## config.mk

```make
export PLATFORM = ihp-sg13g2
export DESIGN_NAME = wb_arbiter_2m
export DESIGN_NICKNAME = d
export VERILOG_FILES = /design/src/rtl/wb_arbiter_2m.sv
export SDC_FILE = /design/constraint.sdc
export NUM_CORES = 1
export LEC_CHECK = 0
export ABC_AREA = 1
export BUFFER_PORTS_ARGS = -buffer_cell sg13g2_buf_4
export CORE_UTILIZATION = 36
export CTS_CLUSTER_SIZE = 4
export DETAILED_ROUTE_END_ITERATION = 8
export PLACE_DENSITY = 0.89
export SLEW_MARGIN = 20
export SYNTH_ARGS = -nofsm -noshare
export SYNTH_HDL_FRONTEND = slang
export SYNTH_SLANG_ARGS = --single-unit
```

## constraint.sdc

```tcl
create_clock -name sys_clk -period 3.3 [get_ports sys_clk]
set_clock_uncertainty 0.15 [all_clocks]
set_input_delay 0.99 -clock sys_clk [delete_from_list [all_inputs] [get_ports sys_clk]]
set_output_delay 0.99 -clock sys_clk [all_outputs]
set_load 0.05 [all_outputs]
```

## src/rtl/wb_arbiter_2m.sv

```systemverilog
// wb_arbiter_2m
// Two-master, one-slave Wishbone-classic arbiter. Registered round-robin
// arbitration in which each grant carries exactly one transfer, and a
// per-grant wait counter that aborts hung transfers with an error pulse to
// the owning master. The slave side is a purely combinational mux of the
// owner's request lines. The owner is held in registered state, so an
// asynchronous reset drops the bus in the same cycle that reset asserts.
module wb_arbiter_2m #(
  parameter int ADDR_WIDTH     = 32,
  parameter int DATA_WIDTH     = 32,
  parameter int TIMEOUT_CYCLES = 255
) (
  input  logic                  sys_clk,
  input  logic                  rst_n,

  // Master 0 (core side)
  input  logic                  m0_cyc_i,
  input  logic                  m0_stb_i,
  input  logic                  m0_we_i,
  input  logic [ADDR_WIDTH-1:0] m0_addr_i,
  input  logic [DATA_WIDTH-1:0] m0_data_i,
  output logic [DATA_WIDTH-1:0] m0_data_o,
  output logic                  m0_ack_o,
  output logic                  m0_err_o,

  // Master 1 (core side)
  input  logic                  m1_cyc_i,
  input  logic                  m1_stb_i,
  input  logic                  m1_we_i,
  input  logic [ADDR_WIDTH-1:0] m1_addr_i,
  input  logic [DATA_WIDTH-1:0] m1_data_i,
  output logic [DATA_WIDTH-1:0] m1_data_o,
  output logic                  m1_ack_o,
  output logic                  m1_err_o,

  // Shared slave (controller side)
  output logic                  s_cyc_o,
  output logic                  s_stb_o,
  output logic                  s_we_o,
  output logic [ADDR_WIDTH-1:0] s_addr_o,
  output logic [DATA_WIDTH-1:0] s_data_o,
  input  logic [DATA_WIDTH-1:0] s_data_i,
  input  logic                  s_ack_i,

  // Status
  output logic [1:0]            grant_o,
  output logic                  timeout_o
);

  // The state encoding matches grant_o, so grant_o is the state register.
  localparam logic [1:0] ST_IDLE   = 2'b00;
  localparam logic [1:0] ST_GRANT0 = 2'b01;
  localparam logic [1:0] ST_GRANT1 = 2'b10;

  // The counter only has to reach TIMEOUT_CYCLES. It keeps at least one bit
  // so that the disabled configuration (0) still elaborates.
  localparam int              CNT_W      = (TIMEOUT_CYCLES < 2) ? 1 : $clog2(TIMEOUT_CYCLES + 1);
  localparam logic [CNT_W-1:0] CNT_LIMIT = CNT_W'(TIMEOUT_CYCLES);
  localparam logic [CNT_W-1:0] CNT_SAT   = {CNT_W{1'b1}};
  localparam bit               TIMEOUT_EN = (TIMEOUT_CYCLES != 0);

  // last_grant encoding: 0 = master 0 served last, 1 = master 1 served last.
  logic [1:0]       state_q,      state_d;
  logic             last_grant_q, last_grant_d;
  logic [CNT_W-1:0] wait_cnt_q,   wait_cnt_d;
  logic             timeout_q,    timeout_d;

  logic m0_req;
  logic m1_req;
  logic granted;
  logic owner_cyc;
  logic owner_id;
  logic end_ack;
  logic end_abort;
  logic end_timeout;

  assign m0_req = m0_cyc_i & m0_stb_i;
  assign m1_req = m1_cyc_i & m1_stb_i;

  // Classify how the current grant ends. The ack outranks both abort and
  // timeout; an abort outranks a timeout because the master has already
  // left the bus and does not need an error.
  always_comb begin
    // NOTE: every signal gets a default before any branch, so a path that
    // skips an assignment cannot leave a latch holding the old value.
    granted     = 1'b0;
    owner_cyc   = 1'b0;
    owner_id    = 1'b0;
    case (state_q)
      ST_GRANT0: begin
        granted   = 1'b1;
        owner_cyc = m0_cyc_i;
        owner_id  = 1'b0;
      end
      ST_GRANT1: begin
        granted   = 1'b1;
        owner_cyc = m1_cyc_i;
        owner_id  = 1'b1;
      end
      default: ;
    endcase
    end_ack     = granted & s_ack_i;
    end_abort   = granted & ~s_ack_i & ~owner_cyc;
    end_timeout = TIMEOUT_EN & granted & ~s_ack_i & owner_cyc &
                  (wait_cnt_q == CNT_LIMIT);
  end

  // Next-state logic: round-robin arbitration, grant termination and the
  // saturating wait counter.
  always_comb begin
    state_d      = state_q;
    last_grant_d = last_grant_q;
    wait_cnt_d   = wait_cnt_q;
    timeout_d    = timeout_q | end_timeout;

    case (state_q)
      ST_IDLE: begin
        // Clearing here means every entry into a grant starts from zero.
        wait_cnt_d = '0;
        if (m0_req && m1_req) begin
          state_d = last_grant_q ? ST_GRANT0 : ST_GRANT1;
        end else if (m0_req) begin
          state_d = ST_GRANT0;
        end else if (m1_req) begin
          state_d = ST_GRANT1;
        end
      end

      ST_GRANT0, ST_GRANT1: begin
        if (end_ack || end_abort || end_timeout) begin
          state_d      = ST_IDLE;
          last_grant_d = owner_id;
        end else if (wait_cnt_q != CNT_SAT) begin
          wait_cnt_d = wait_cnt_q + CNT_W'(1);
        end
      end

      default: begin
        state_d = ST_IDLE;
      end
    endcase
  end

  // State registers. Reset leaves last_grant pointing at master 1, so
  // master 0 wins the first contention.
  always_ff @(posedge sys_clk or negedge rst_n) begin
    if (!rst_n) begin
      state_q      <= ST_IDLE;
      last_grant_q <= 1'b1;
      wait_cnt_q   <= '0;
      timeout_q    <= 1'b0;
    end else begin
      // NOTE: non-blocking assignments make every register sample the
      // pre-edge values, independent of the statement order.
      state_q      <= state_d;
      last_grant_q <= last_grant_d;
      wait_cnt_q   <= wait_cnt_d;
      timeout_q    <= timeout_d;
    end
  end

  // Slave-side mux: mirror the owner's request lines, and drive all zeros
  // when the bus is idle.
  always_comb begin
    s_cyc_o  = 1'b0;
    s_stb_o  = 1'b0;
    s_we_o   = 1'b0;
    s_addr_o = '0;
    s_data_o = '0;
    case (state_q)
      ST_GRANT0: begin
        s_cyc_o  = m0_cyc_i;
        s_stb_o  = m0_stb_i;
        s_we_o   = m0_we_i;
        s_addr_o = m0_addr_i;
        s_data_o = m0_data_i;
      end
      ST_GRANT1: begin
        s_cyc_o  = m1_cyc_i;
        s_stb_o  = m1_stb_i;
        s_we_o   = m1_we_i;
        s_addr_o = m1_addr_i;
        s_data_o = m1_data_i;
      end
      default: ;
    endcase
  end

  // Master-side returns. Read data is broadcast to both masters, and only
  // the owner's ack or err qualifies it.
  always_comb begin
    m0_ack_o = (state_q == ST_GRANT0) & s_ack_i;
    m1_ack_o = (state_q == ST_GRANT1) & s_ack_i;
    m0_err_o = (state_q == ST_GRANT0) & end_timeout;
    m1_err_o = (state_q == ST_GRANT1) & end_timeout;
  end

  assign m0_data_o = s_data_i;
  assign m1_data_o = s_data_i;
  assign grant_o   = state_q;
  assign timeout_o = timeout_q;

endmodule

```

==> results_dict.tcl, run 1 <==
set metrics [dict create \
    antenna_cells_inserted 0 \
    antenna_violating_nets_post_route 0 \
    syn_to_final_growth_pct 80.2 \
    initial_utilization_pct 36.8 \
    ios 307 \
    power-per-cell-area_mw_per_mm2 298 \
    critPathCaptureType "output pin" \
    gr-usage-metal4_pct 0.331 \
    gp_routability_congestion 0.637 \
    timing.setup.tns_ns 0 \
    drive_gt1_share_pct 40.7 \
    post_cts_hold_buffer_count 0 \
    post_synth_most_frequent_cells "95 x sg13g2_nand2_1, 78 x sg13g2_buf_1, 78 x sg13g2_inv_1" \
    vias 2625 \
    worst_r2r_endpoint "wait_cnt_q[0]$_DFFE_PN0P_" \
    die-area_mm2 0.0172 \
    grt_first_pass_wirelength_um 20300 \
    chipHeight_um 131 \
    cts_root_buffer "sg13g2_buf_4" \
    number_of_max_fanout_violations_in_the_final_report 0 \
    core_occupancy_in_the_finished_layout_pct 66.3 \
    launch_point_of_the_critical_path "m0_cyc_i" \
    buffer_ports.inserted 210 \
    num_rows 25 \
    cts_repair_resize_count 0 \
    grt_start_max_net_pins 9 \
    yosys_most_used_dff "sg13g2_dfrbpq_1" \
    remaining_drc_errors 0 \
    summed_instance_area_of_the_synthesized_netlist_mm2 0.00332 \
    synthCells 380 \
    slowest_delay_ns 0.17 \
    layer_with_the_highest_usage_after_global_routing "Metal2" \
    power.static_leakage_nw 256 \
    cts_inserted_buffers 3 \
    yosys.area.top_type "sg13g2_nand2_1" \
    worst_r2r_startpoint "grant_o[1]$_DFFE_PN0P_" \
    timing.setup.critical_path_class "in2out" \
    deepest_level_of_the_cts_h_tree 1 \
    ctsLongestPathBuffers 2 \
    slew_violations 0 \
    first_global_vias 2690 \
    whs_path_depth 1 \
    post-route-min-period_ns 2.84 \
    clock_latency_ns 0.17 \
    timing.max_slew.rel_slack_pct 88.6 \
    post_synth_main_area_contributors "sg13g2_nand2_1 21%, sg13g2_o21ai_1 19%, sg13g2_dfrbpq_1 18%, sg13g2_buf_1 17%, sg13g2_inv_1 13%" \
    route.final.wire_length_um 13700 \
    vdd_drop_max_mv 3.65 \
    cp_top_family "simple AND/OR/NAND/NOR gates" \
    report.final.hold_viol_count 0 \
    unrepaired_setup_endpoints_after_global_routing "false" \
    dieWidth_um 131 \
    grt_util_metal3_pct 17.3 \
    worst_setup_path_start_kind "input pin" \
    overflow 0 \
    r2r_slack_ns 1.66 \
    slowest_stage_cell_crit_path "sg13g2_nand3_1" \
    synth-seq-area-share_pct 17.7 \
    post_drt_via_cell_ratio 4.91 \
    cp_cell_sequence "buf_4 -> nand2_1 -> a21oi_1 -> nand3_1 -> nor2_1 -> buf_4" \
    number_of_antenna_violations_at_the_first_check_in_global_routing 0 \
    run_status "finished, final reports clean" \
    grt.total_usage_pct 10.6 \
    hpwlAfterDp_um 12600 \
    synth_comb_area_leader "simple AND/OR/NAND/NOR gates" \
    max_slew.worst_pin.slew_ns 0.286 \
    final_nets 706 \
    crit_path_end "m0_err_o" \
    cap_viol_max_count 0 \
    globalRoutemetal2Util_pct 25.7 \
    synth_seq_cells 12 \
    synth_xor_area_share_pct 0 \
    worst-endpoint-arrival_ns 1.70 \
    clock_sinks 12 \
    cts.clk_slew.worst_paths_ns 0.04 \
    min_period_over_period_pct 85.9 \
    yosys.area_share.simple_pct 32.6 \
    drt-initial-drc-count 189 \
    rr_worst_depth 10 \
    worst-path-buf-inv 2 \
    drtPass1Iterations 4 \
    nWellTaps 0 \
    cts_post_setup_buffers_inserted 0 \
    syn-mean-instance-area_um2 8.73 \
    synth.distinct_cells 16 \
    cp_common_cell "sg13g2_buf_4" \
    timing.critical_path.fanout_max 3 \
    worstPathRequired_ns 2.16 \
    fraction_of_the_mapped_netlist_area_in_compound_gates_pct 19.1 \
    core_area_mm2 0.00903 \
    routed_wire_length_per_instance_um 25.6 \
    synth_net_count 549 \
    class_of_the_tightest_hold_or_removal_check "reg2reg" \
    cp.depth 6 \
    cts_tree "built" \
    share_of_synthesized_area_spent_on_multiplexers_pct 0 \
    synth.top_cell.area_share_pct 20.8 \
    synth.most_common_cell "sg13g2_nand2_1" \
    yosys_warnings 1 \
    clock.fmax_ghz 0.353 \
    finalSetupViolations 0 \
]
[cell usage in the layout, fill, tap and decap left out]
cell and count:
sg13g2_nand3_1 12, sg13g2_a21oi_1 1, sg13g2_nand2b_1 2, sg13g2_nand4_1 1, sg13g2_dfrbpq_1 12, sg13g2_nor3_1 6, sg13g2_nand2_1 95, sg13g2_buf_1 22
sg13g2_nor2b_1 1, sg13g2_buf_4 213, sg13g2_nor3_2 1, sg13g2_nor2_1 18, sg13g2_nand2_2 4, sg13g2_inv_1 78, sg13g2_o21ai_1 69
[power breakdown]
part           internal, W  switching, W   total, W
registers         0.000237     0.0000202   0.000257
clock network    0.0000334     0.0000278  0.0000613
logic             0.000499      0.000968    0.00147
[worst min path at each step]
| stage | start | end | slack, ns |
|---|---|---|---|
| global route | timeout_o$_DFF_PN0_ | timeout_o$_DFF_PN0_ | 0.16 |
| floorplan | last_grant_q$_DFFE_PN1P_ | last_grant_q$_DFFE_PN1P_ | 0.12 |
| finish | timeout_o$_DFF_PN0_ | timeout_o$_DFF_PN0_ | 0.15 |
| detailed placement | timeout_o$_DFF_PN0_ | timeout_o$_DFF_PN0_ | 0.14 |
| CTS | timeout_o$_DFF_PN0_ | timeout_o$_DFF_PN0_ | 0.16 |
| global placement | timeout_o$_DFF_PN0_ | timeout_o$_DFF_PN0_ | 0.13 |
[sequential cells by signal, summed over array words and instances, names as in the netlist]
| register | flops |
|---|---|
| timeout_o | 1 |
| grant_o | 2 |
| last_grant_q | 1 |
| wait_cnt_q | 8 |
[metal layers]
| metal | vias up | routed length, um |
|---|---|---|
| Metal1 | 1401 | - |
| Metal2 | 1160 | 7140 |
| Metal3 | 64 | 6330 |
| Metal4 | 0 | 231 |
| Metal5 | - | 0 |
[through the flow]
step / area, um2 / hold WS, ns / setup slack [ns] / cells / total power (W)
finish: 5980 / 0.153 / 0.464 / 535 / 0.00178
floorplan: 3320 / 0.118 / 0.510 / 380 / 0.00122
global placement: 5940 / 0.135 / 0.517 / 532 / 0.00170
detailed placement: 5940 / 0.140 / 0.472 / 532 / 0.00173
global route: 5980 / 0.164 / 0.382 / 535 / 0.00188
CTS: 5980 / 0.155 / 0.470 / 535 / 0.00179
[cell type report]
cell class / count / area [um2]
timing repair buffer: 232 / 3210
sequential: 12 / 588
inverter: 78 / 425
clock buffer: 3 / 43.5
fill: 469 / 3050
multi-input combinational: 210 / 1720
[logic make-up after synthesis]
family	after synthesis
compound gates	70
buf+inv	158
flops	12
simple gates	140
No activity file was read; power rests on OpenSTA's default activity.
==> run 2, diff against run 1 <==
--- a/config.mk
+++ b/config.mk
@@ -7,6 +7,7 @@
 export LEC_CHECK = 0
 export ABC_AREA = 1
 export BUFFER_PORTS_ARGS = -buffer_cell sg13g2_buf_4
+export CORE_ASPECT_RATIO = 0.75
 export CORE_UTILIZATION = 36
 export CTS_CLUSTER_SIZE = 4
 export DETAILED_ROUTE_END_ITERATION = 8
==> results_dict.tcl, run 2 (synthesis gave the netlist of run 1 again) <==
set metrics [dict create \
    run_status "finished, final reports clean" \
    dieWidth_um 146 \
    core_area_mm2 0.00876 \
    grt.total_usage_pct 11.2 \
    unrepaired_setup_endpoints_after_global_routing "false" \
    die-area_mm2 0.0172 \
    initial_utilization_pct 37.9 \
    area.sequential_um2 588 \
    number_of_antenna_violations_at_the_first_check_in_global_routing 0 \
    nWellTaps 0 \
    clock.fmax_ghz 0.355 \
    report.final.hold_viol_count 0 \
    chipHeight_um 118 \
    finalSetupViolations 0 \
    first_global_vias 2703 \
    clock_sinks 12 \
    drtPass1Iterations 4 \
    antenna_cells_inserted 0 \
    remaining_drc_errors 0 \
    cts_tree "built" \
    route.top_layer_used "Metal4" \
    num_rows 21 \
    clock_latency_ns 0.17 \
    syn_to_final_growth_pct 80.4 \
    power-per-cell-area_mw_per_mm2 300 \
    class_of_the_tightest_hold_or_removal_check "reg2reg" \
    drive_gt1_share_pct 40.7 \
    metal2_length_um 7260 \
    overflow 0 \
    layout_commonest_cell "sg13g2_buf_4" \
    cts_repair_resize_count 0 \
    vias 2686 \
    buffer_ports.inserted 210 \
    vdd_drop_max_mv 6.25 \
    route.final.wire_length_um 14800 \
    worst-endpoint-arrival_ns 1.68 \
    power.static_leakage_nw 238 \
    final_design_area_no_fill_mm2 0.00599 \
    cts.clk_slew.worst_paths_ns 0.04 \
    timing.setup.tns_ns 0 \
    ctsLongestPathBuffers 2 \
    dpl.cell_count 533 \
    drt-initial-drc-count 121 \
    timing.critical_path.fanout_max 3 \
    deepest_level_of_the_cts_h_tree 1 \
    num-fill-cells 450 \
    most-common-layout-cells "213 x sg13g2_buf_4, 95 x sg13g2_nand2_1, 78 x sg13g2_inv_1" \
    timing.max_slew.rel_slack_pct 88.9 \
    antenna_violating_nets_post_route 0 \
    max_flop_register "wait_cnt_q" \
    wl_metal3_um 7340 \
    grt_first_pass_wirelength_um 21200 \
    largest_register_ff_count 8 \
    routed_wire_length_per_instance_um 27.6 \
    max_slew.worst_pin.slew_ns 0.278 \
    metal4_wirelength_um 169 \
    cap_viol_max_count 0 \
    critPathCaptureType "output pin" \
    cts_inserted_buffers 3 \
    worst_setup_path_start_kind "input pin" \
    timing.setup.critical_path_class "in2out" \
    number_of_max_fanout_violations_in_the_final_report 0 \
    ios 307 \
    hpwlAfterDp_um 13600 \
    gp_routability_congestion 0.627 \
    layout.cells.non_filler 536 \
    post_drt_via_cell_ratio 5.01 \
    cts_root_buffer "sg13g2_buf_4" \
    place_area_mm2 0.00594 \
    worstPathRequired_ns 2.16 \
    post_cts_hold_buffer_count 0 \
    min_period_over_period_pct 85.4 \
    grt_start_max_net_pins 9 \
    slew_violations 0 \
    post-route-min-period_ns 2.82 \
    final_nets 707 \
    multiInputGateArea_mm2 0.00172 \
    cts_post_setup_buffers_inserted 0 \
]
run 2: cell count changes in the layout (fill, tap and decap cells not counted), sizes merged:
cell	delta
buf	+1
run 2: area by class of cell:
cell class	count	area share [%]
inverters	78	7.09
flip-flops and latches	12	9.82
multi-input cells	210	28.7
repair buffers	233	53.7
clock buffers	3	0.727
run 2: through the flow:
| stage | power, W | hold WS (ns) | setup WS (ns) | util (%) |
|---|---|---|---|---|
| 6_report | 0.00179 | 0.139 | 0.481 | 68.3 |
| 5_1_grt | 0.00188 | 0.163 | 0.384 | 68.3 |
| 4_1_cts | 0.00180 | 0.140 | 0.477 | 68.3 |
| 3_5_place_dp | 0.00173 | 0.132 | 0.481 | 67.8 |
| 3_3_place_gp | 0.00171 | 0.128 | 0.474 | 67.8 |
| 2_1_floorplan | 0.00122 | 0.118 | 0.510 | - |
run 2: power by group:
group          switching [W]  internal [W]
clock network      0.0000290     0.0000334
registers          0.0000185      0.000237
logic               0.000976      0.000500
run 2: path summary, 6_finish.rpt:
kind | start | end | slack (ns) | depth (start not counted)
worst min-delay path | timeout_o$_DFF_PN0_ | timeout_o$_DFF_PN0_ | 0.14 | 1
min in group asynchronous | rst_n | grant_o[0]$_DFFE_PN0P_ | 0.88 | 1
worst max-delay path | m1_cyc_i | m1_err_o | 0.48 | 6
worst max register to register | grant_o[1]$_DFFE_PN0P_ | wait_cnt_q[4]$_DFFE_PN0P_ | 1.48 | 10
worst min register to register | timeout_o$_DFF_PN0_ | timeout_o$_DFF_PN0_ | 0.14 | 1
max in group asynchronous | rst_n | wait_cnt_q[5]$_DFFE_PN0P_ | 1.89 | 2
run 2: critical path, cell delays in order:
cell and delay [ns]:
sg13g2_buf_4 0.07, sg13g2_nand2_1 0.07, sg13g2_a21oi_1 0.13, sg13g2_nand3_1 0.17
sg13g2_nor2_1 0.10, sg13g2_buf_4 0.15
run 2: layer usage:
layer,vias up,track usage (%)
Metal5,-,0
Metal4,0,0.218
Metal3,56,19.3
Metal2,1224,26.3
Metal1,1406,-
==> run 3, diff against run 2 <==
--- a/config.mk
+++ b/config.mk
@@ -8,10 +8,10 @@
 export ABC_AREA = 1
 export BUFFER_PORTS_ARGS = -buffer_cell sg13g2_buf_4
 export CORE_ASPECT_RATIO = 0.75
-export CORE_UTILIZATION = 36
+export CORE_UTILIZATION = 33
 export CTS_CLUSTER_SIZE = 4
 export DETAILED_ROUTE_END_ITERATION = 8
-export PLACE_DENSITY = 0.89
+export PLACE_DENSITY = 0.82
 export SLEW_MARGIN = 20
 export SYNTH_ARGS = -nofsm -noshare
 export SYNTH_HDL_FRONTEND = slang
==> constraint.sdc (replaced) <==
create_clock -name sys_clk -period 2.7 [get_ports sys_clk]
set_clock_uncertainty 0.15 [all_clocks]
set_input_delay 0.81 -clock sys_clk [delete_from_list [all_inputs] [get_ports sys_clk]]
set_output_delay 0.81 -clock sys_clk [all_outputs]
set_load 0.05 [all_outputs]
==> results_dict.tcl, run 3 (synthesis gave the netlist of run 1 again) <==
set metrics [dict create \
    run_status "finished, final reports clean" \
    overflow 0 \
    timing.critical_path.fanout_max 3 \
    rr_worst_depth 9 \
    worstPathRequired_ns 1.74 \
    layout.cells.non_filler 539 \
    largest_register_ff_count 8 \
    cts.clk_slew.worst_paths_ns 0.05 \
    swShare_pct 57.1 \
    nWellTaps 0 \
    wl_metal3_um 7440 \
    num-fill-cells 528 \
    clock_latency_ns 0.17 \
    cts_tree "built" \
    post-route-min-period_ns 2.47 \
    slew_violations 0 \
    vdd_drop_max_mv 7.64 \
    route.final.wire_length_um 15100 \
    vias 2750 \
    number_of_antenna_violations_at_the_first_check_in_global_routing 0 \
    post_cts_hold_buffer_count 0 \
    clock_sinks 12 \
    ios 307 \
    cp_top_family "simple AND/OR/NAND/NOR gates" \
    critPathCaptureType "output pin" \
    timing.setup.tns_ns 0 \
    slowest_stage_cell_crit_path "sg13g2_nand3_1" \
    max_flop_register "wait_cnt_q" \
    final_nets 710 \
    cp.depth 6 \
    layout_commonest_cell "sg13g2_buf_4" \
    dieWidth_um 151 \
    p_sw_w 0.00126 \
    launch_point_of_the_critical_path "m0_cyc_i" \
    p_int_w 0.000947 \
    class_of_the_tightest_hold_or_removal_check "reg2reg" \
    metal2_length_um 7330 \
    drtPass1Iterations 4 \
    routed_wire_length_per_instance_um 28.0 \
    post_drt_via_cell_ratio 5.10 \
    drt-initial-drc-count 129 \
    r2r_slack_ns 0.99 \
    grt_first_pass_wirelength_um 21600 \
    die-area_mm2 0.0184 \
    grt_start_max_net_pins 9 \
    most-common-layout-cells "213 x sg13g2_buf_4, 95 x sg13g2_nand2_1, 78 x sg13g2_inv_1" \
    slowest_delay_ns 0.17 \
    antenna_cells_inserted 0 \
    metal4_wirelength_um 328 \
    ctsLongestPathBuffers 2 \
    buffer_ports.inserted 210 \
    remaining_drc_errors 0 \
    clock.fmax_ghz 0.405 \
    timing.max_slew.rel_slack_pct 88.2 \
    hpwlAfterDp_um 13800 \
    report.final.hold_viol_count 0 \
    clkPwrFrac_pct 3.7 \
    chipHeight_um 122 \
    timing.setup.critical_path_class "in2out" \
    grt.total_usage_pct 10.8 \
    deepest_level_of_the_cts_h_tree 1 \
    first_global_vias 2809 \
    power-per-cell-area_mw_per_mm2 368 \
    area.sequential_um2 588 \
    cap_viol_max_count 0 \
    worst_setup_path_start_kind "input pin" \
    gp_routability_congestion 0.600 \
    worst_r2r_endpoint "wait_cnt_q[7]$_DFFE_PN0P_" \
    worst-endpoint-arrival_ns 1.51 \
    core_area_mm2 0.00958 \
    number_of_max_fanout_violations_in_the_final_report 0 \
    power.static_leakage_nw 283 \
    cts_root_buffer "sg13g2_buf_4" \
    cts_repair_resize_count 0 \
    cts_inserted_buffers 3 \
    dpl.cell_count 536 \
    finalSetupViolations 0 \
    initial_utilization_pct 34.6 \
    multiInputGateArea_mm2 0.00172 \
    cts_post_setup_buffers_inserted 0 \
    worst-path-buf-inv 2 \
    cp_common_cell "sg13g2_buf_4" \
    num_rows 22 \
    antenna_violating_nets_post_route 0 \
    cp_cell_sequence "buf_4 -> nand2_1 -> a21oi_1 -> nand3_1 -> nor2_1 -> buf_4" \
    unrepaired_setup_endpoints_after_global_routing "false" \
    whs_path_depth 1 \
    syn_to_final_growth_pct 81.1 \
    sequentialPowerShare_pct 14.1 \
    max_slew.worst_pin.slew_ns 0.297 \
    crit_path_end "m0_err_o" \
    combPwrFrac_pct 82.2 \
    min_period_over_period_pct 91.4 \
    worst_r2r_startpoint "grant_o[0]$_DFFE_PN0P_" \
    drive_gt1_share_pct 40.4 \
]
## run 3: changes by cell type in the layout (fill, tap and decap cells not counted), sizes merged
cell	previous run	this run
buf	236	239
## run 3: layout make-up
| cell class | instances | area share [%] |
|---|---|---|
| Sequential cell | 12 | 9.78 |
| Clock buffer | 3 | 0.725 |
| Inverter | 78 | 7.07 |
| Timing Repair Buffer | 236 | 53.9 |
| Multi-Input combinational cell | 210 | 28.6 |
## run 3: power by group through the flow
stage	Sequential [W]	Combinational [W]	Clock, W
after detailed placement	0.000316	0.00182	0
after global routing	0.000317	0.00192	0.0000868
after CTS	0.000313	0.00182	0.0000818
after global placement	0.000314	0.00179	0
after floorplan	0.000329	0.00116	0
final	0.000313	0.00182	0.0000811
## run 3: worst min path at each step
stage | startpoint | endpoint | slack [ns]
floorplan | last_grant_q$_DFFE_PN1P_ | last_grant_q$_DFFE_PN1P_ | 0.12
global placement | timeout_o$_DFF_PN0_ | timeout_o$_DFF_PN0_ | 0.13
detailed placement | timeout_o$_DFF_PN0_ | timeout_o$_DFF_PN0_ | 0.13
CTS | timeout_o$_DFF_PN0_ | timeout_o$_DFF_PN0_ | 0.14
global route | timeout_o$_DFF_PN0_ | timeout_o$_DFF_PN0_ | 0.15
finish | timeout_o$_DFF_PN0_ | timeout_o$_DFF_PN0_ | 0.14
## run 3: layer usage
layer   vias to the layer above  share of wire, %  GRT usage (%)
Metal1                     1408                 -              -
Metal2                     1269                49           25.3
Metal3                       73                49           18.5
Metal4                        0               2.2          0.128
Metal5                        -                 0              0
## run 3: stage by stage
step | utilization [%] | instance area [um2] | power [W] | setup slack (ns) | hold slack [ns]
after floorplan | - | 3320 | 0.00149 | 0.270 | 0.118
after global placement | 62.3 | 5970 | 0.00210 | 0.238 | 0.126
after detailed placement | 62.3 | 5970 | 0.00213 | 0.240 | 0.132
after CTS | 62.7 | 6010 | 0.00222 | 0.237 | 0.140
after global routing | 62.7 | 6010 | 0.00232 | 0.141 | 0.154
final | 62.7 | 6010 | 0.00221 | 0.231 | 0.142
